--- config.mk ---
export PLATFORM = asap7
export DESIGN_NAME = regfile_scoreboard
export DESIGN_NICKNAME = d
export VERILOG_FILES = /design/src/rtl/regfile_scoreboard_pkg.sv /design/src/rtl/regfile_scoreboard_counter.sv /design/src/rtl/regfile_scoreboard.sv
export SDC_FILE = /design/constraint.sdc
export NUM_CORES = 2
export LEC_CHECK = 0
export BUFFER_PORTS_ARGS = -buffer_cell BUFx4_ASAP7_75t_R
export CORE_MARGIN = 1.2
export CORE_UTILIZATION = 51
export CORNER = BC
export CTS_CLUSTER_DIAMETER = 20
export DETAILED_ROUTE_END_ITERATION = 6
export GPL_TIMING_DRIVEN = 0
export MAX_ROUTING_LAYER = M5
export PLACE_DENSITY = 0.7
export SLEW_MARGIN = 20
export SYNTH_ARGS = -nofsm -noshare
export SYNTH_HDL_FRONTEND = slang
export SYNTH_SLANG_ARGS = --single-unit
--- constraint.sdc ---
# times in ps, capacitances in fF
create_clock -name clk -period 2620 [get_ports clk]
set_clock_uncertainty 15 [all_clocks]
set_input_delay 393 -clock clk [delete_from_list [all_inputs] [get_ports clk]]
set_output_delay 393 -clock clk [all_outputs]
set_load 2 [all_outputs]
--- src/rtl/regfile_scoreboard_pkg.sv ---
// regfile_scoreboard_pkg: shared pipeline types and parameter defaults for the register scoreboard.
package regfile_scoreboard_pkg;
    localparam int XLEN_D     = 32;
    localparam int NREGS_D    = 32;
    localparam int NUM_READ_D = 2;
    localparam int MAX_PEND_D = 3;
    localparam int BYPASS_D   = 1;
    // Three bits hold every legal MAX_PEND (1..7).
    localparam int PW = 3;
    typedef logic [$clog2(NREGS_D)-1:0] reg_idx_t;
    typedef logic [PW-1:0] pend_t;
endpackage

--- src/rtl/regfile_scoreboard_counter.sv ---
// sb_counter: saturating up/down count of outstanding writes to one register.
module sb_counter
    import regfile_scoreboard_pkg::*;
#(
    parameter int MAX_PEND = MAX_PEND_D
) (
    input  logic  clk,
    input  logic  reset,
    input  logic  inc,
    input  logic  wr_hit,
    input  logic  clr,
    output pend_t cnt
);
    logic dec;
    // A writeback with nothing outstanding still writes data but leaves the count at 0.
    assign dec = wr_hit && cnt != '0;
    always_ff @(posedge clk or posedge reset)
        if (reset) cnt <= '0;
        else if (clr) cnt <= '0;
        else if (inc && !dec && cnt < pend_t'(MAX_PEND)) cnt <= cnt + 1'b1;
        else if (dec && !inc) cnt <= cnt - 1'b1;
endmodule

--- src/rtl/regfile_scoreboard.sv ---
// regfile_scoreboard: register file with per-register pending-write tracking, bypass and stall.
module regfile_scoreboard
    import regfile_scoreboard_pkg::*;
#(
    parameter int XLEN     = XLEN_D,
    parameter int NREGS    = NREGS_D,
    parameter int NUM_READ = NUM_READ_D,
    parameter int MAX_PEND = MAX_PEND_D,
    parameter int BYPASS   = BYPASS_D,
    localparam int AW      = $clog2(NREGS)
) (
    input  logic                               clk,
    input  logic                               reset,
    input  logic [NUM_READ-1:0]                rd_req,
    input  logic [NUM_READ-1:0][AW-1:0]        rd_addr,
    output logic [NUM_READ-1:0][XLEN-1:0]      rd_data,
    output logic [NUM_READ-1:0]                rd_busy,
    input  logic                               wr_en,
    input  logic [AW-1:0]                      wr_addr,
    input  logic [XLEN-1:0]                    wr_data,
    input  logic                               issue_en,
    input  logic [AW-1:0]                      issue_addr,
    output logic                               issue_ready,
    input  logic                               flush,
    output logic                               stall
);
    logic [XLEN-1:0] regs [NREGS];
    pend_t           pend [NREGS];
    logic            issue_acc;

    assign pend[0] = '0;
    assign issue_ready = pend[issue_addr] < pend_t'(MAX_PEND) ||
                         (wr_en && wr_addr == issue_addr && pend[issue_addr] != '0);
    assign issue_acc = issue_en && issue_ready && issue_addr != '0;

    for (genvar r = 1; r < NREGS; r++) begin : g_cnt
        sb_counter #(.MAX_PEND(MAX_PEND)) u_cnt (
            .clk    (clk),
            .reset  (reset),
            .inc    (issue_acc && issue_addr == AW'(r)),
            .wr_hit (wr_en && wr_addr == AW'(r)),
            .clr    (flush),
            .cnt    (pend[r])
        );
    end

    // Entry 0 is never written, so it reads back as zero without a special case.
    always_ff @(posedge clk or posedge reset)
        if (reset) for (int k = 0; k < NREGS; k++) regs[k] <= '0;
        else if (wr_en && wr_addr != '0) regs[wr_addr] <= wr_data;

    always_comb begin
        rd_data = '0;
        rd_busy = '0;
        for (int i = 0; i < NUM_READ; i++) begin
            logic hit;
            hit = BYPASS != 0 && wr_en && wr_addr == rd_addr[i] && rd_addr[i] != '0;
            rd_data[i] = hit ? wr_data : regs[rd_addr[i]];
            // Last producer retiring this cycle frees the operand, unless a new issue re-arms it.
            rd_busy[i] = pend[rd_addr[i]] != '0 &&
                         !(hit && pend[rd_addr[i]] == pend_t'(1) && !(issue_acc && issue_addr == rd_addr[i]));
        end
    end

    assign stall = |(rd_req & rd_busy);
endmodule

After elaboration in Yosys (flattened, before gate mapping)
Cells that the tools add are included.

Register bits after elaboration: 1117. Input bits: 59. Output and inout bits: 68. Logic and storage cells: 690.

Add/subtract/negate cells: 62. Equal/unequal tests: 69. Mux-type cells: 113. Reduce and logical (&&, ||, !) cells: 341. $lt $le $gt $ge: 37. Bitwise logic cells: 5.

Operators with widths (number): bitwise mux 1024 bit (1); binary-select mux 32 bit (select 5 bit) (2); 2-to-1 mux 3 bit (99); 2-to-1 mux 32 bit (7); logical AND 1 bit (204); nonzero test 3 bit (65); demux 32 bit (select 5 bit) (1); equality test 5 bit (second input constant) (32); less-than comparator 3 x 2 -> 1 bit (second input constant) (32); adder 3 x 1 -> 3 bit (second input constant) (31); subtractor 3 x 1 -> 3 bit (second input constant) (31); equality test 5 x 4 -> 1 bit (second input constant) (16); zero test 1 bit (66); binary-select mux 3 bit (select 5 bit) (3); equality test 5 x 3 -> 1 bit (second input constant) (8); equality test 5 bit (5); >= comparator 6 bit (second input constant) (4); inverter 5 -> 6 bit (4); equality test 5 x 2 -> 1 bit (second input constant) (4); nonzero test 5 bit (4); equality test 5 x 1 -> 1 bit (second input constant) (2); equality test 3 x 1 -> 1 bit (second input constant) (2); less-than comparator 6 x 1 -> 1 bit (second input constant) (1); bitwise AND 2 bit (1); 2 further kinds (2).

Logic depth before layout (Yosys ltp)
Depth after elaboration: 16. Depth in mapped cells: 14.

Modules after synthesis
From an unflattened synthesis, not the netlist that was laid out.

Cell total of the unflattened synthesis: 7929. Area total of the unflattened synthesis: 1049.046 um2.

Modules (own cells, without submodules): regfile_scoreboard (area each 948.254 um2, cells each 7061, times used 1); sb_counter (area each 3.251 um2, cells each 28, times used 31).

Worst setup path after synthesis
Ideal clock, no wire load.

Kind: input to output. Start point: input port rd_addr[5] (netlist bit). End point: output port rd_data[38] (netlist bit). Data required time: 2212.0 ps. Path buffers: 5. Arrival time: 633.3 ps. Cell stages on the path: 10. Slack: 1578.7 ps. Path through: BUFx2 > BUFx2 > BUFx2 > BUFx2 > XNOR2x2 > AND5x1 > AND2x2 > BUFx2 > AOI211x1 > AO21x1.

RTL lines: start, declared (line regfile_scoreboard.sv:15) `input logic [NUM_READ-1:0][AW-1:0] rd_addr,`; end, declared (line regfile_scoreboard.sv:16) `output logic [NUM_READ-1:0][XLEN-1:0] rd_data,`.

==> flow_metrics.env <==
export IMPL_routedLengthm2_mm=12.5
export IMPL_timing_hold_worst_start="g_cnt[30].u_cnt.cnt[2]"
export IMPL_synth_warnings=1
export IMPL_first_pass_iters=6
export IMPL_worst_path_max_fanout=10
export IMPL_outcome="finished, final reports clean"
export IMPL_max_slew_margin=0.563
export IMPL_globalRoute_totalOverflow=0
export IMPL_floorplan_core_area_sq_mm=0.00211
export IMPL_final_antenna_violating_net_count=0
export IMPL_timing_worst_slew_pin_value_ps=140
export IMPL_most_common_library_cell_in_the_layout_ignoring_fill_and_taps="NAND2x1"
export IMPL_diodes=0
export IMPL_drt_vias_per_instance=9.90
export IMPL_synth_largest_area_cell="DFFASRHQNx1"
export IMPL_gp_congestion=0.857
export IMPL_grt_pass1_vias=79700
export IMPL_max_freq_mhz=846
export IMPL_synth_seq_cells=1085
export IMPL_arrival_ps=774
export IMPL_timing_critical_path_required_ps=2212
export IMPL_first_iter_violations=4064
export IMPL_switching_share=0.330
export IMPL_dieArea_sq_mm=0.00235
export IMPL_worst_setup_path_class="primary input to primary output"
export IMPL_ys_seq_area_frac=0.380
export IMPL_r2r_end="g_cnt[13].u_cnt.cnt[1]"
export IMPL_hpwlAfterDp_mm=35.8
export IMPL_sequentialPowerShare=0.382
export IMPL_cts_hold_buffers=0
export IMPL_postCtsSetupRepairBufs=0
export IMPL_rsz0062_at_grt="false"
export IMPL_power_switching_uw=715
export IMPL_clkSlewWorstSetupHoldPaths_ps=13
export IMPL_timing_critical_path_to_type="primary output"
export IMPL_r2r_cells=11
export IMPL_yosys_area_top_type_share=0.380
export IMPL_cts_htree_levels=2
export IMPL_drt_drc_violations_left=0
export IMPL_worst_ir_drop_vdd_v=0.00100
export IMPL_detailroute_wirelength_m3_mm=21.5
export IMPL_global_route_usage_total=0.290
export IMPL_crit_path_launch_type="primary input"
export IMPL_initial_utilization=0.513
export IMPL_insertion_delay_ps=92
export IMPL_synth_cell_area_sq_mm=0.00108
export IMPL_ys_dominant_reg_cell="DFFASRHQNx1"
export IMPL_finalMaxSlewViolations=0
export IMPL_fp_row_count=170
export IMPL_syn_area_per_cell_sq_um=0.127
export IMPL_timing_hold_violations_final=0
export IMPL_synthTopCellsByArea="DFFASRHQNx1 (38%), OA211x2 (11%), NAND2x1 (11%)"
export IMPL_cts_tree="built"
export IMPL_cts_root_to_sink_buffers=3
export IMPL_global_route_wire_length_before_repair_mm=60.9
export IMPL_place_port_buffers=118
export IMPL_final_min_clock_period_ps=1182
export IMPL_whs_ps=26.8
export IMPL_routedWlPerCell_um=4.48
export IMPL_cts_sinks=1085
export IMPL_synthToLayoutAreaGrowth_pct=10.4
export IMPL_num_vias=102000
export IMPL_worst_hold_path_endpoint="g_cnt[30].u_cnt.cnt[2]"
export IMPL_detailroute_wirelength_m4_mm=9.74
export IMPL_most_common_layout_cells="NAND2x1 (1315), DFFASRHQNx1 (1085), TIEHIx1 (1085), OA21x2 (1075), OA211x2 (990)"
export IMPL_timing_hold_worst_path_depth=1
export IMPL_filler_cell_count_in_the_final_layout=11500
export IMPL_cts_buffers=59
export IMPL_final_min_period_over_clock_period=0.451
export IMPL_finalWirelength_mm=46.1
export IMPL_die_w_um=48.5
export IMPL_timing_hold_worst_class="flop to flop"
export IMPL_post_layout_total_power_mw=2.16
export IMPL_cts_root_buf="BUFx16f"
export IMPL_netlist_instances=8518
export IMPL_power_density_mw_per_mm2=1810
export IMPL_leakagePower_nw=665
export IMPL_final_setup_tns_ps=0
export IMPL_cellInternalPower_mw=1.45
export IMPL_synth_cell_type_count=42
export IMPL_floorplan_die_height_um=48.5
export IMPL_cts_repair_resize_count=0
export IMPL_final_setup_viol_count=0
export IMPL_design_final_nets=9865
export IMPL_ff2ff_setup_slack_ps=2277
export IMPL_grt_max_degree=50
export IMPL_io_pins=127
export IMPL_max_cap_violations=0
export IMPL_combinationalPowerShare=0.345
export IMPL_worst_r2r_startpoint="g_cnt[20].u_cnt.cnt[0]"
export IMPL_power_clock_fraction=0.273
export IMPL_drive_gt1_frac=0.382
export IMPL_synth_async_sr_flop_share=1.00
## metrics by stage
stage          instance area [sq um]   util  cells  setup slack, ps
2_1_floorplan                   1130      -   9602              111
3_3_place_gp                    1150  0.547  10100             -733
3_5_place_dp                    1160  0.551  10200             1455
4_1_cts                         1200  0.566  10300             1455
5_1_grt                         1200  0.566  10300             1442
6_report                        1200  0.566  10300             1438
## Yosys cell counts (16+ instances only)
library cell,instances
XNOR2x2,23
AOI211x1,73
INVx1,651
AND3x1,232
NOR2x1,64
OA211x2,990
AOI21x1,27
OR2x2,241
OR3x1,550
DFFASRHQNx1,1085
BUFx2,873
AND4x1,28
AND2x2,240
OA21x2,1075
AO21x1,891
OAI21x1,21
AO33x2,16
XOR2x2,19
NAND2x1,1315
AO221x1,26
## cell families after synthesis
logic type / after synthesis / share of synthesized area
AO/OA/AOI/OAI: 3153 / 0.308
AND/OR/NAND/NOR: 2698 / 0.219
buffers and inverters: 1535 / 0.0864
flip-flops: 1085 / 0.380
XOR/XNOR: 42 / 0.00622
adder cells (fa/ha/maj): 4 / 0.000485
other: 1 / 0.0000404
## registers in the layout, summed over array words and instances, names as in the netlist
name	flops
g_cnt.u_cnt.cnt	93
regs	992
## worst max-delay path, stage by stage
cell and delay, ps:
BUFx2 28, BUFx2 44, BUFx2 44, BUFx2 44, XNOR2x2 30, AND5x1 31, AND2x2 35, BUFx2 39
AOI211x1 14, AO21x1 22, BUFx4 21
## final cells by class
cell class                      instances  area [sq um]  share of cell area
Tie cell                             1085          47.5              0.0397
Clock inverter                         31          3.83             0.00321
Sequential cell                      1085           411               0.344
Buffer                                882          64.9              0.0543
Timing Repair Buffer                  143          20.1              0.0168
Clock buffer                           80          28.9              0.0241
Inverter                              653          28.6              0.0239
Multi-Input combinational cell       5897           578               0.484
Tap cell                              426          12.4              0.0104
## how the worst max path moves through the flow
| stage | startpoint | end | cells past startpoint |
|---|---|---|---|
| 2_1_floorplan | reset | g_cnt[10].u_cnt.cnt[0] | 1 |
| 3_3_place_gp | reset | regs[595] | 2 |
| 3_5_place_dp | rd_addr[5] | rd_data[59] | 12 |
| 4_1_cts | rd_addr[5] | rd_data[59] | 12 |
| 5_1_grt | rd_addr[5] | rd_data[59] | 12 |
| 6_report | rd_addr[5] | rd_data[40] | 11 |
## per-layer routing
metal,GRT usage,vias to the layer above,part of all wire
M5,0.0637,0,0.052
M7,-,-,0
M4,0.107,1747,0.21
M1,-,30800,-
M2,0.479,55300,0.27
M6,-,0,0
M3,0.447,13900,0.47
## power by group through the flow
stage | clock [mW] | combinational (mW) | sequential [mW]
6_report | 0.592 | 0.746 | 0.827
5_1_grt | 0.602 | 0.757 | 0.831
4_1_cts | 0.584 | 0.725 | 0.824
3_5_place_dp | 0 | 0.722 | 0.836
3_3_place_gp | 0 | 0.710 | 0.928
2_1_floorplan | 0 | 0.602 | 0.885
(Power assumes the default switching activity.)
